**config.mk**
```make
export PLATFORM = asap7
export DESIGN_NAME = cla_pipe_adder
export DESIGN_NICKNAME = d
export VERILOG_FILES = /design/src/rtl/cla_pipe_adder.sv
export SDC_FILE = /design/constraint.sdc
export NUM_CORES = 1
export LEC_CHECK = 0
export BUFFER_PORTS_ARGS = -buffer_cell BUFx2_ASAP7_75t_R
export CAP_MARGIN = 20
export CORE_UTILIZATION = 50
export CORNER = BC
export DETAILED_ROUTE_END_ITERATION = 12
export GPL_TIMING_DRIVEN = 0
export PLACE_DENSITY = 0.75
export SYNTH_ARGS = -nofsm -noshare
export SYNTH_HDL_FRONTEND = slang
export SYNTH_SLANG_ARGS = --single-unit
```
**constraint.sdc**
```tcl
# times in ps, capacitances in fF
create_clock -name clk -period 460 [get_ports clk]
set_clock_uncertainty 5 [all_clocks]
set_input_delay 0 -clock clk [delete_from_list [all_inputs] [get_ports clk]]
set_output_delay 0 -clock clk [all_outputs]
set_load 2 [all_outputs]
```
**src/rtl/cla_pipe_adder.sv**
```systemverilog
// Pipelined carry-lookahead adder/subtractor with valid/ready handshake.
// Each stage resolves one WIDTH/STAGES slice; unresolved operand bits ride along skewed.
module cla_pipe_adder #(
  parameter int WIDTH  = 16,
  parameter int GROUP  = 4,
  parameter int STAGES = 2
) (
  input  logic             clk,
  input  logic             rst_n,
  input  logic             in_valid,
  output logic             in_ready,
  input  logic [WIDTH-1:0] in_a,
  input  logic [WIDTH-1:0] in_b,
  input  logic             in_cin,
  input  logic             in_sub,
  output logic             out_valid,
  input  logic             out_ready,
  output logic [WIDTH-1:0] out_sum,
  output logic             out_cout,
  output logic             out_ovf
);

  localparam int W_S  = WIDTH / STAGES;
  localparam int NG_S = W_S / GROUP;

  if (WIDTH % GROUP != 0) begin : g_bad_group
    $error("cla_pipe_adder: WIDTH must be a multiple of GROUP");
  end
  if (STAGES < 1 || STAGES > WIDTH / GROUP) begin : g_bad_stages
    $error("cla_pipe_adder: STAGES must be in 1..WIDTH/GROUP");
  end
  if ((WIDTH / GROUP) % STAGES != 0) begin : g_bad_split
    $error("cla_pipe_adder: WIDTH/GROUP must be divisible by STAGES");
  end

  // Slice adder: group generate/propagate give group carries, bits ripple only inside a group.
  function automatic logic [W_S:0] cla_slice(input logic [W_S-1:0] a,
                                             input logic [W_S-1:0] b,
                                             input logic           ci);
    logic [W_S-1:0]  g;
    logic [W_S-1:0]  p;
    logic [NG_S:0]   gc;
    logic [W_S:0]    c;
    logic            gg;
    logic            gp;
    g     = a & b;
    p     = a ^ b;
    gc    = '0;
    c     = '0;
    gc[0] = ci;
    for (int j = 0; j < NG_S; j++) begin
      gg = 1'b0;
      gp = 1'b1;
      for (int i = 0; i < GROUP; i++) begin
        gg = g[j*GROUP+i] | (p[j*GROUP+i] & gg);
        gp = gp & p[j*GROUP+i];
      end
      gc[j+1] = gg | (gp & gc[j]);
    end
    c[0] = gc[0];
    for (int i = 1; i < W_S; i++) begin
      if (i % GROUP == 0) c[i] = gc[i/GROUP];
      else                c[i] = g[i-1] | (p[i-1] & c[i-1]);
    end
    c[W_S] = gc[NG_S];
    return {c[W_S], p ^ c[W_S-1:0]};
  endfunction

  logic [WIDTH-1:0] b_eff_s;
  logic             cin_eff_s;
  logic             adv_s;

  // Subtraction folds into the adder; in_cin is masked so it cannot leak in subtract mode.
  assign b_eff_s   = in_sub ? ~in_b : in_b;
  assign cin_eff_s = in_sub ? 1'b1 : in_cin;
  assign adv_s     = !out_valid || out_ready;
  assign in_ready  = adv_s || !rst_n;

  for (genvar k = 0; k < STAGES; k++) begin : g_stage
    localparam int LO = k * W_S;
    localparam int UW = WIDTH - LO;

    logic [UW-1:0]       a_up_s;
    logic [UW-1:0]       b_up_s;
    logic                cin_s;
    logic                vin_s;
    logic [W_S:0]        res_s;
    logic [LO+W_S-1:0]   sum_s;
    logic [LO+W_S-1:0]   sum_r;
    logic                v_r;
    logic                c_r;

    assign res_s = cla_slice(a_up_s[W_S-1:0], b_up_s[W_S-1:0], cin_s);

    if (k == 0) begin : g_head
      assign a_up_s = in_a;
      assign b_up_s = b_eff_s;
      assign cin_s  = cin_eff_s;
      assign vin_s  = in_valid;
      assign sum_s  = res_s[W_S-1:0];
    end else begin : g_body
      assign a_up_s = g_stage[k-1].g_fwd.a_r;
      assign b_up_s = g_stage[k-1].g_fwd.b_r;
      assign cin_s  = g_stage[k-1].c_r;
      assign vin_s  = g_stage[k-1].v_r;
      assign sum_s  = {res_s[W_S-1:0], g_stage[k-1].sum_r};
    end

    // Stage register: valid, slice carry and resolved low sum bits; frozen during a stall.
    always_ff @(posedge clk) begin
      if (!rst_n) begin
        v_r   <= 1'b0;
        c_r   <= 1'b0;
        sum_r <= '0;
      end else if (adv_s) begin
        v_r   <= vin_s;
        c_r   <= res_s[W_S];
        sum_r <= sum_s;
      end
    end

    if (k < STAGES - 1) begin : g_fwd
      logic [UW-W_S-1:0] a_r;
      logic [UW-W_S-1:0] b_r;

      // Skew register for the operand bits that later stages still have to add.
      always_ff @(posedge clk) begin
        if (!rst_n) begin
          a_r <= '0;
          b_r <= '0;
        end else if (adv_s) begin
          a_r <= a_up_s[UW-1:W_S];
          b_r <= b_up_s[UW-1:W_S];
        end
      end
    end else begin : g_tail
      logic ovf_r;

      // Signed overflow uses the effective B sign bit, available only in the top slice.
      always_ff @(posedge clk) begin
        if (!rst_n) begin
          ovf_r <= 1'b0;
        end else if (adv_s) begin
          ovf_r <= (a_up_s[W_S-1] == b_up_s[W_S-1]) && (res_s[W_S-1] != a_up_s[W_S-1]);
        end
      end
    end
  end

  assign out_valid = g_stage[STAGES-1].v_r;
  assign out_sum   = g_stage[STAGES-1].sum_r;
  assign out_cout  = g_stage[STAGES-1].c_r;
  assign out_ovf   = g_stage[STAGES-1].g_tail.ovf_r;

endmodule

```
After elaboration in Yosys (flattened, before gate mapping)

Cells that the tools add are included.

Bitwise logic cells: 75
Equal/unequal tests: 2
Muxes and demuxes: 2
Reduce and logical (&&, ||, !) cells: 5

Operator list:

| kind              | number |
|---|---|
| $and 1x1->1       | 40 |
| $xor 8x8->8       | 4 |
| $or 1x1->1        | 28 |
| $and 8x8->8       | 2 |
| $mux 16           | 1 |
| $not 16->16       | 1 |
| $logic_not 1->1   | 2 |
| $logic_or 1x1->1  | 2 |
| $eq 1x1->1        | 1 |
| $logic_and 1x1->1 | 1 |
| $mux 1            | 1 |
| $ne 1x1->1        | 1 |

Register bits after elaboration: 45
Bits of input ports: 38

Longest topological paths before layout

Gate-level depths: netlist (run 1).

Depth in word-level cells: 17
Depth in mapped cells: 15
Mapped depth without buffers: 15

Worst setup path after synthesis (run 1)

OpenSTA, ideal clock, no wires.

Path type: reg-to-reg
Start point: register g_stage[0].g_fwd.b_r[0]
End point: register g_stage[1].sum_r[15], in the netlist out_sum[15]
Stages on the path, launching flop included: 16
Setup time: 15.2 ps
Arrival: 278.5 ps
Clock period less this slack: 298.7 ps
Slack: 161.3 ps
Path buffers: 0
Cell sequence: DFFHQNx1 > MAJx2 > MAJx2 > MAJx2 > INVx1 > FAx1 > INVx1 > FAx1 > INVx1 > FAx1 > INVx1 > FAx1 > INVx1 > FAx1 > INVx1 > OA211x2

Word-level cells in the longest chain between the ends: 15

RTL lines:

| element                | RTL line | text |
|---|---|---|
| from (decl)            | 124      | `logic [UW-W_S-1:0] b_r;` |
| from (signal assigned) | 133      | `b_r <= b_up_s[UW-1:W_S];` |
| $and 8x8->8            | 46       | `g = a & b;` |
| $and 1x1->1            | 55       | `gg = g[j*GROUP+i] \| (p[j*GROUP+i] & gg);` |
| $or 1x1->1             | 55       |  |
| $and 1x1->1            | 55       |  |
| $or 1x1->1             | 55       |  |
| $and 1x1->1            | 55       |  |
| $or 1x1->1             | 55       |  |
| $or 1x1->1 (*)         | 58       | `gc[j+1] = gg \| (gp & gc[j]);` |
| $and 1x1->1 (*)        | 63       | `else c[i] = g[i-1] \| (p[i-1] & c[i-1]);` |
| $or 1x1->1 (*)         | 63       |  |
| $and 1x1->1 (*)        | 63       |  |
| $or 1x1->1 (*)         | 63       |  |
| $and 1x1->1 (*)        | 63       |  |
| $or 1x1->1 (*)         | 63       |  |
| $xor 8x8->8 (*)        | 66       | `return {c[W_S], p ^ c[W_S-1:0]};` |
| to (signal assigned)   | 118      | `sum_r <= sum_s;` |
| to (decl)              | 89       | `logic [LO+W_S-1:0] sum_r;` |

Mark *: on every way between the ends. The rest lies on a longest branch, timed or not.
A chain may end at the register's enable or synchronous reset.

Worst setup path after layout (run 1)

Same ends and word-level chain as after synthesis.

==> impl_results.md, run 1 <==
- Buffers from clock root to sink, at most: 2
- Sw Ratio: 0.282
- Cell chosen for the clock root: BUFx2
- Top-area cell type share of the netlist area: 0.354
- Min Clock Period, post-route: 314 ps
- Clock network power share: 0.238
- Cell taking the most area after synthesis: DFFHQNx1
- Clock latency at the later pin of the worst-skew pair: 40 ps
- Largest net degree at the start of global routing: 14
- Register clock-pin slew on the reported worst setup and hold paths: 31 ps
- Sequential cell area: 13.1 µm²
- Core Util, Final: 0.661
- Post-DR wirelength/cell: 1.48 µm
- Port bufs: 56
- Gate count after technology mapping: 290
- Synth-to-Final Area Change: 27.5%
- Largest voltage drop on the vdd net: 1.85 mV
- Die H: 10.6 µm
- Period utilisation layout: 0.682
- Required time of the worst setup path: 490 ps
- Setup TNS: 0 ps
- Peak Freq: 3190 MHz
- Global placer's final weighted congestion: 0.562
- Synthesized net count: 341
- Die outline area: 112 µm²
- Actual transition at the worst max-transition pin: 47.6 ps
- Total Power: 406 µW
- Number of global-route vias before repair: 2,723
- Number of clock buffers inserted by TritonCTS: 5
- H-tree depth reported by CTS: 2
- Die boundary width: 10.6 µm
- Comb pwr share: 0.307
- Internal cell power: 292 µW
- Area of the multi-input gates: 19.4 µm²
- Netlist Area Pre-Place: 37.0 µm²
- Headroom to the max-slew limit: 0.851
- TritonCTS clock tree: built
- Nature of the critical path endpoint: flip-flop
- DR vias/cell: 5.85
- Power per Cell Area: 8600 nW/µm²
- First-pass iteration count of the detailed router: 4
- Commonest cells after routing, fill and taps aside: BUFx2, INVx1, DFFHQNx1, OA211x2, NAND2x1
- Starting density of the core: 0.519
- Min-Delay Path Class: input pin to flip-flop
- Max-cap violations: 0
- Flip-flop and latch count after synthesis: 45
- Total global routing track utilization: 0.0788
- Diode count: 0
- Drc violations: 0
- Post-Layout Cell Count: 462
- Count of distinct cell types in the synthesized netlist: 26
- Commonest non-fill, non-tap cell in the layout: BUFx2
- Global-route wire length before repair: 1160 µm
- Final nets: 450
- Cell leakage power: 30.4 nW
- Final antenna-violating net count: 0
- Vias after detailed routing: 2,703
- Largest cells by area after synthesis: DFFHQNx1, OA211x2, NAND2x1, INVx1, FAx1
- Endpoints failing hold: 0
- Floorplan row count: 31
- Share of final-layout standard cells stronger than drive strength 1: 0.505
- Result of the run: finished clean
- Total net switching power: 115 µW
- Sequential area share after synthesis: 0.354
- Count of warnings emitted by yosys: 1
- Number of max-slew violations in the final report: 0
- Worst setup path category: flip-flop to flip-flop
- Part of the power in registers: 0.455
- Ports: 58
- Count of final setup violators: 0
- Global-route congestion overflow total: 0
- Startpoint types: flip-flop
- Final Routed Wirelength: 683 µm
- Setup repair after global routing missed its margin: no
- Floorplan Core Area: 71.4 µm²
- Maximum net fanout on the critical path: 3
- FF-to-FF path depth: 15
- CP arrival: 344 ps
- Number of inserted filler cells in the final layout: 403
- # clock sinks: 45
- Post-detailed-placement half-perimeter wirelength: 517 µm
- Detailed Route Iter0 Violations: 80
- Hold Path Stages: 4
- Mean cell area of the mapped netlist: 0.128 µm²
- Cell count after placement: 408
[logic make-up after synthesis]
kind of cell / count (synthesis) / share of synthesized area
flops: 45 / 0.354
buf+inv: 84 / 0.122
xor+xnor: 23 / 0.100
compound gates: 62 / 0.198
simple gates: 59 / 0.139
fa+ha+maj: 17 / 0.0858
[cells in the mapped netlist (all sizes together)]
| master | number |
|---|---|
| DFFHQN | 45 |
| AO221 | 4 |
| OA22 | 1 |
| NOR2 | 4 |
| NAND2 | 44 |
| XOR2 | 16 |
| AO22 | 3 |
| FA | 13 |
| OAI21 | 1 |
| OA21 | 2 |
| AO21 | 3 |
| INV | 68 |
| AOI21 | 1 |
| AO32 | 2 |
| AND2 | 2 |
| OR3 | 5 |
| XNOR2 | 7 |
| OAI22 | 1 |
| BUF | 16 |
| OA211 | 44 |
| AND3 | 4 |
| MAJ | 4 |
[through the flow]
stage	hold slack (ps)	worst slack [ps]	cell area, µm²
final	2.05	146	47.2
after floorplan	6.08	161	37.0
after global routing	0.120	135	47.2
after CTS	0.144	146	47.1
after global placement	17.6	146	42.9
after detailed placement	17.7	144	42.9
[layout make-up]
cell class / count / share of cell area
Multi-Input combinational cell: 161 / 0.410
Sequential cell: 45 / 0.278
Timing Repair Buffer: 102 / 0.157
Inverter: 68 / 0.0642
Tap cell: 62 / 0.0383
Buffer: 16 / 0.0318
Clock buffer: 8 / 0.0201
[power by group through the flow]
stage	clock network, mW	logic [mW]	registers [mW]
5_1_grt	0.101	0.131	0.186
4_1_cts	0.0973	0.125	0.185
2_1_floorplan	0	0.0906	0.189
3_5_place_dp	0	0.116	0.190
3_3_place_gp	0	0.115	0.190
6_report	0.0968	0.125	0.185
[registers in the layout, indices dropped and copies added (netlist names), 8 cells and up]
register and count:
g_stage.g_fwd.b_r 8, g_stage.g_fwd.a_r 8, out_sum 16, g_stage.sum_r 8
[what timing repair did]
item / CTS / global route
resized for setup: 0 / 0
hold buffers: 44 / 2
setup buffers: 0 / 0
endpoints found under the hold margin: 27 / 2
[critical path, cell delays in order (launching register included)]
cell and delay [ps]:
DFFHQNx1 49, MAJx2 24, MAJx2 17, MAJx2 17, INVx1 8, FAx1 16, INVx1 12, FAx1 16
INVx1 12, FAx1 17, INVx1 12, FAx1 25, INVx1 17, FAx1 32, INVx1 9, OA211x2 19
[path summary, 6_finish.rpt]
path / to / slack (ps) / startpoint
hold reg to reg: out_ovf$_SDFFE_PN0P_ / 42 / out_ovf$_SDFFE_PN0P_
setup reg to reg: out_sum[15]$_SDFFE_PN0P_ / 146 / g_stage[0].g_fwd.b_r[0]$_SDFFE_PN0P_
hold / removal: g_stage[0].g_fwd.b_r[2]$_SDFFE_PN0P_ / 2 / in_b[10]
setup / recovery: out_sum[15]$_SDFFE_PN0P_ / 146 / g_stage[0].g_fwd.b_r[0]$_SDFFE_PN0P_
[metal layers]
metal  vias to the layer above  track usage  wire length [µm]
M7                           -            0                 0
M3                         123        0.172               350
M2                        1435        0.156               244
M1                        1114            -                 -
M4                          31       0.0269                56
M5                           0       0.0260                32
M6                           0            0                 0
(Power assumes the default switching activity.)
==> run 2, diff against run 1 <==
==> constraint.sdc (replaced) <==
# times in ps, capacitances in fF
create_clock -name clk -period 290 [get_ports clk]
set_clock_uncertainty 5 [all_clocks]
set_input_delay 0 -clock clk [delete_from_list [all_inputs] [get_ports clk]]
set_output_delay 0 -clock clk [all_outputs]
set_load 2 [all_outputs]
==> run 2 against run 1 <==
Effect of this change: the run now ends with setup timing unresolved; die area unchanged; largest cell class unchanged; non-clock buffer count up 5; cell area up 0.90%; critical path depth unchanged; largest power group unchanged.
==> impl_results.md, run 2 (same netlist as run 1, synthesis figures left out) <==
- R2R Path Start: g_stage[0].c_r$_SDFFE_PN0P_
- Port bufs: 56
- Nature of the critical path endpoint: flip-flop
- Die boundary width: 10.6 µm
- Number of global-route vias before repair: 2,739
- Headroom to the max-slew limit: 0.845
- Number of max-slew violations in the final report: 0
- Register-to-Register Setup Slack: -23 ps
- Floorplan Core Area: 71.4 µm²
- # clock sinks: 45
- Min-Delay Path Class: input pin to flip-flop
- Required time of the worst setup path: 321 ps
- Die outline area: 112 µm²
- Share of final-layout standard cells stronger than drive strength 1: 0.514
- Post-DR wirelength/cell: 1.50 µm
- Post-detailed-placement half-perimeter wirelength: 513 µm
- Detailed Route Iter0 Violations: 72
- Vias after detailed routing: 2,697
- Floorplan row count: 31
- Worst setup path category: flip-flop to flip-flop
- Register clock-pin slew on the reported worst setup and hold paths: 31 ps
- Largest voltage drop on the vdd net: 2.99 mV
- Setup repair after global routing missed its margin: yes
- Diode count: 0
- Final std cell area, no fill: 47.6 µm²
- Setup TNS: -39.4 ps
- Starting density of the core: 0.519
- Endpoint of the worst register-to-register path: out_sum[15]$_SDFFE_PN0P_
- Final antenna-violating net count: 0
- H-tree depth reported by CTS: 2
- Slowest CP cell: DFFHQNx1
- DR vias/cell: 5.78
- Peak Freq: 3200 MHz
- Commonest cells after routing, fill and taps aside: BUFx2, INVx1, DFFHQNx1, OA211x2, NAND2x1
- Endpoints failing hold: 0
- Cells along the critical path: MAJx2, MAJx2, MAJx2, INVx2, FAx1, INVx1, FAx1, INVx1, FAx1, INVx1, FAx1, INVx1, FAx1, INVx1, OA211x2
- Die H: 10.6 µm
- Global-route wire length before repair: 1180 µm
- Commonest non-fill, non-tap cell in the layout: BUFx2
- FF-to-FF path depth: 15
- Post-detailed-placement cell area: 42.9 µm²
- Period utilisation layout: 1.08
- Cell chosen for the clock root: BUFx2
- Maximum net fanout on the critical path: 3
- Largest register FFs: 16
- Clock latency at the later pin of the worst-skew pair: 42 ps
- Violations in the final reports: setup timing
- Worst Setup SP: g_stage[0].c_r$_SDFFE_PN0P_
- Total global routing track utilization: 0.0804
- Final Routed Wirelength: 701 µm
- Buffers from clock root to sink, at most: 2
- Largest net degree at the start of global routing: 14
- Minimum setup slack in the final design: -22.8 ps
- CP Capture Point: out_sum[15]$_SDFFE_PN0P_
- Ports: 58
- Min Clock Period, post-route: 313 ps
- Cell leakage power: 30.8 nW
- Drc violations: 0
- Final nets: 455
- Global placer's final weighted congestion: 0.582
- Power per Cell Area: 13,600 nW/µm²
- CP arrival: 344 ps
- Startpoint types: flip-flop
- Actual transition at the worst max-transition pin: 49.7 ps
- Count of final setup violators: 3
- Global-route congestion overflow total: 0
- Result of the run: complete, but fails checks
- Number of clock buffers inserted by TritonCTS: 5
- Synth-to-Final Area Change: 28.7%
- Pre-CTS setup slack: -27.7 ps
- First-pass iteration count of the detailed router: 4
- Longest individual stage delay on the worst path: 49 ps
- Max-cap violations: 0
- Core Util, Final: 0.667
- TritonCTS clock tree: built
[run 2: cell count changes in the layout (fill, tap and decap cells not counted), sizes merged]
cell  before  now
BUF      126  131
[run 2: layout make-up]
type / instances / area [µm²]
inverter: 68 / 3.05
fill: 397 / 23.8
tap: 62 / 1.81
sequential: 45 / 13.1
timing repair buffer: 107 / 7.84
buffer: 16 / 1.50
multi-input combinational: 161 / 19.4
clock buffer: 8 / 0.948
[run 2: how the worst min path moves through the flow]
stage	cells after the start	to	slack, ps	startpoint
after floorplan	1	g_stage[0].g_fwd.a_r[0]$_SDFFE_PN0P_	6	in_a[8]
after global placement	2	g_stage[0].g_fwd.a_r[7]$_SDFFE_PN0P_	18	in_a[15]
after detailed placement	2	g_stage[0].g_fwd.a_r[1]$_SDFFE_PN0P_	18	in_a[9]
after CTS	4	g_stage[0].g_fwd.b_r[5]$_SDFFE_PN0P_	0.01	in_b[13]
after global routing	4	g_stage[0].c_r$_SDFFE_PN0P_	0.2	in_a[7]
final	4	g_stage[0].g_fwd.b_r[6]$_SDFFE_PN0P_	1	in_b[14]
[run 2: critical path, delay by kind of cell (launching register included)]
family,cells,cell delay [ps]
fa+ha+maj,8,164
flops,1,49
compound gates,1,20
buf+inv,6,68
[run 2: timing repair]
| item | 4_1_cts | 5_1_grt |
|---|---|---|
| gates resized for setup | 1 | 0 |
| setup buffers | 2 | 2 |
| endpoints found under the hold margin | 28 | 2 |
| pin swaps | 1 | 1 |
| setup endpoints to repair | 3 | 3 |
| hold buffers | 46 | 2 |
[run 2: power by group]
group          switching, mW  internal (mW)
Combinational         0.0860          0.115
Clock                 0.0771         0.0780
Sequential            0.0209          0.272
Total                  0.184          0.465
[run 2: layer usage]
layer | track usage | part of all wire | routed length, µm | up-vias
M1 | - | - | - | 1122
M7 | 0 | 0 | 0 | -
M3 | 0.170 | 0.50 | 350 | 115
M4 | 0.0272 | 0.081 | 57 | 34
M2 | 0.166 | 0.37 | 259 | 1426
M6 | 0 | 0 | 0 | 0
M5 | 0.0279 | 0.049 | 34 | 0
[run 2: through the flow]
step | power [mW] | instances | hold WS [ps]
floorplan | 0.443 | 290 | 6.08
global placement | 0.483 | 408 | 17.6
detailed placement | 0.485 | 408 | 17.7
CTS | 0.650 | 464 | 0.0147
global route | 0.668 | 467 | 0.177
finish | 0.649 | 467 | 1.21
==> run 3, diff against run 2 <==
--- a/config.mk
+++ b/config.mk
@@ -5,12 +5,14 @@
 export SDC_FILE = /design/constraint.sdc
 export NUM_CORES = 1
 export LEC_CHECK = 0
+export ABC_AREA = 1
 export BUFFER_PORTS_ARGS = -buffer_cell BUFx2_ASAP7_75t_R
 export CAP_MARGIN = 20
 export CORE_UTILIZATION = 50
 export CORNER = BC
 export DETAILED_ROUTE_END_ITERATION = 12
 export GPL_TIMING_DRIVEN = 0
+export HOLD_SLACK_MARGIN = 15.0
 export PLACE_DENSITY = 0.75
 export SYNTH_ARGS = -nofsm -noshare
 export SYNTH_HDL_FRONTEND = slang
==> run 3 against run 2 <==
Effect of this change: the run still ends with setup timing unresolved; largest power group unchanged; critical path depth unchanged; critical path type unchanged; sequential share of layout area down 1.5 points; flip-flop and latch count stayed put; combinational power rose by 15%; clock power increased by 16%; power increased by 7.0%; die area shrank 6.6%; global-route usage rose by 0.89 points; clock-buffer cell count decreased by 1; routed wire length grew 8.6%.
==> impl_results.md, run 3 <==
- Post-Layout Cell Count: 503
- Violations in the final reports: setup timing
- Post-synthesis async set-or-reset flop share: 0
- Largest voltage drop on the vdd net: 5.98 mV
- Startpoint types: flip-flop
- Synthesized net count: 302
- Buffers from clock root to sink, at most: 2
- Final std cell area, no fill: 50.5 µm²
- Detailed Route Iter0 Violations: 37
- Number of clock buffers inserted by TritonCTS: 5
- Required time of the worst setup path: 319 ps
- Flip-flop and latch count after synthesis: 45
- H-tree depth reported by CTS: 2
- Largest register FFs: 16
- Clock latency at the later pin of the worst-skew pair: 43 ps
- Top cells by instance count after synthesis: INVx1, DFFHQNx1, AO22x1
- Maximum net fanout on the critical path: 2
- Most instantiated library cell after synthesis: INVx1
- Cell count after placement: 367
- Final antenna-violating net count: 0
- Nature of the critical path endpoint: flip-flop
- Result of the run: complete, but fails checks
- Cell leakage power: 29.6 nW
- Starting density of the core: 0.512
- Period utilisation layout: 1.03
- Vias after detailed routing: 2,847
- Post-detailed-placement half-perimeter wirelength: 449 µm
- Setup repair after global routing missed its margin: yes
- Min-Delay Path Class: input pin to flip-flop
- TritonCTS clock tree: built
- Largest net degree at the start of global routing: 16
- Die H: 10.2 µm
- Cell chosen for the clock root: BUFx2
- Global placer's final weighted congestion: 0.509
- Actual transition at the worst max-transition pin: 45.0 ps
- Gate count after technology mapping: 251
- Floorplan row count: 30
- Top-area cell type share of the netlist area: 0.386
- Synth-to-Final Area Change: 48.3%
- Commonest non-fill, non-tap cell in the layout: BUFx2
- Final Routed Wirelength: 761 µm
- Commonest cells after routing, fill and taps aside: BUFx2, INVx1, DFFHQNx1, AO22x1, XOR2x2
- Mean cell area of the mapped netlist: 0.136 µm²
- Total global routing track utilization: 0.0893
- CP arrival: 327 ps
- Cell taking the most area after synthesis: DFFHQNx1
- Die outline area: 105 µm²
- Minimum setup slack in the final design: -7.84 ps
- Port bufs: 56
- Share of final-layout standard cells stronger than drive strength 1: 0.530
- Number of inserted filler cells in the final layout: 290
- Largest cells by area after synthesis: DFFHQNx1, AO22x1, XOR2x2, INVx1, FAx1
- Final nets: 493
- Sequential area share after synthesis: 0.386
- # clock sinks: 45
- Number of global-route vias before repair: 2,722
- DR vias/cell: 5.66
- Number of max-slew violations in the final report: 0
- Diode count: 0
- Headroom to the max-slew limit: 0.859
- Floorplan Core Area: 66.5 µm²
- Count of warnings emitted by yosys: 1
- Total Power: 694 µW
- Worst setup path category: flip-flop to flip-flop
- Most used flip-flop cell after synthesis: DFFHQNx1
- Post-DR wirelength/cell: 1.51 µm
- Max-cap violations: 0
- Global-route wire length before repair: 1170 µm
- Power per Cell Area: 13,700 nW/µm²
- Post-detailed-placement cell area: 39.9 µm²
- Count of distinct cell types in the synthesized netlist: 23
- Die boundary width: 10.2 µm
- Min Clock Period, post-route: 298 ps
- Drc violations: 0
- Peak Freq: 3360 MHz
- Global-route congestion overflow total: 0
- First-pass iteration count of the detailed router: 2
- Register clock-pin slew on the reported worst setup and hold paths: 34 ps
- Count of final setup violators: 1
- Ports: 58
- Netlist Area Pre-Place: 34.0 µm²
- Endpoints failing hold: 0
run 3: kinds of logic after synthesis:
logic type | share of synthesized area
xor gates and xnor gates | 0.114
adders and majority gates | 0.0780
AOI/OAI and AO/OA | 0.231
and+or+nand+nor | 0.0660
buffers and inverters | 0.126
DFF | 0.386
run 3: critical path, stage by stage, from the launching register on:
cell	delay, ps
DFFHQNx1	44
INVx2	7
OA21x2	18
AOI221x1	13
OAI22x1	14
FAx1	17
INVx1	13
FAx1	17
INVx1	12
FAx1	19
INVx1	13
FAx1	22
INVx1	18
FAx1	32
INVx1	8
AO22x1	17
run 3: final cells by class:
cell class	instances	area, µm²	area share
multi-input combinational	124	16.6	0.329
timing repair buffer	184	13.5	0.267
tap	60	1.75	0.0347
clock inverter	1	0.117	0.00231
inverter	72	3.22	0.0638
clock buffer	7	1.04	0.0205
buffer	10	1.11	0.0220
sequential	45	13.1	0.260
run 3: final timing paths:
path                                        startpoint                               end  slack, ps  cells past startpoint
setup reg to reg  g_stage[0].g_fwd.a_r[0]$_SDFFE_PN0P_          out_sum[15]$_SDFFE_PN0P_         -8                     15
hold reg to reg       g_stage[0].sum_r[1]$_SDFFE_PN0P_           out_sum[1]$_SDFFE_PN0P_         37                      2
setup / recovery  g_stage[0].g_fwd.a_r[0]$_SDFFE_PN0P_          out_sum[15]$_SDFFE_PN0P_         -8                     15
hold / removal                                 in_a[6]  g_stage[0].sum_r[6]$_SDFFE_PN0P_         17                      6
run 3: through the flow:
step	hold slack [ps]	setup WS [ps]	setup TNS, ps	utilization
global placement	11.0	-8.26	-8.26	0.600
finish	16.8	-7.84	-7.84	0.759
CTS	-1.34	-6.56	-6.56	0.734
global route	14.7	-21.2	-26.5	0.759
floorplan	-2.03	5.33	0	-
detailed placement	11.3	-9.57	-9.57	0.600
run 3: power breakdown:
group / leakage [nW] / internal, mW / switching [mW] / total (mW)
clock: 1.00 / 0.0966 / 0.0834 / 0.180
combinational: 21.3 / 0.130 / 0.101 / 0.232
sequential: 7.23 / 0.271 / 0.0108 / 0.282
run 3: repair_timing:
item | CTS | global route
cloned | 0 | 0
hold endpoints to repair | 45 | 10
gates resized for setup | 3 | 0
endpoints found under the setup margin | 1 | 3
setup buffers | 3 | 3
hold buffers | 103 | 19
pin swaps | 2 | 3
run 3: routing by layer:
metal / track usage / wire length (µm) / vias to the layer above / part of all wire
M6: 0 / 0 / 0 / 0
M5: 0.0290 / 45 / 0 / 0.059
M2: 0.175 / 254 / 1533 / 0.33
M3: 0.199 / 408 / 137 / 0.54
M4: 0.0283 / 54 / 43 / 0.071
M1: - / - / 1134 / -
M7: 0 / 0 / - / 0
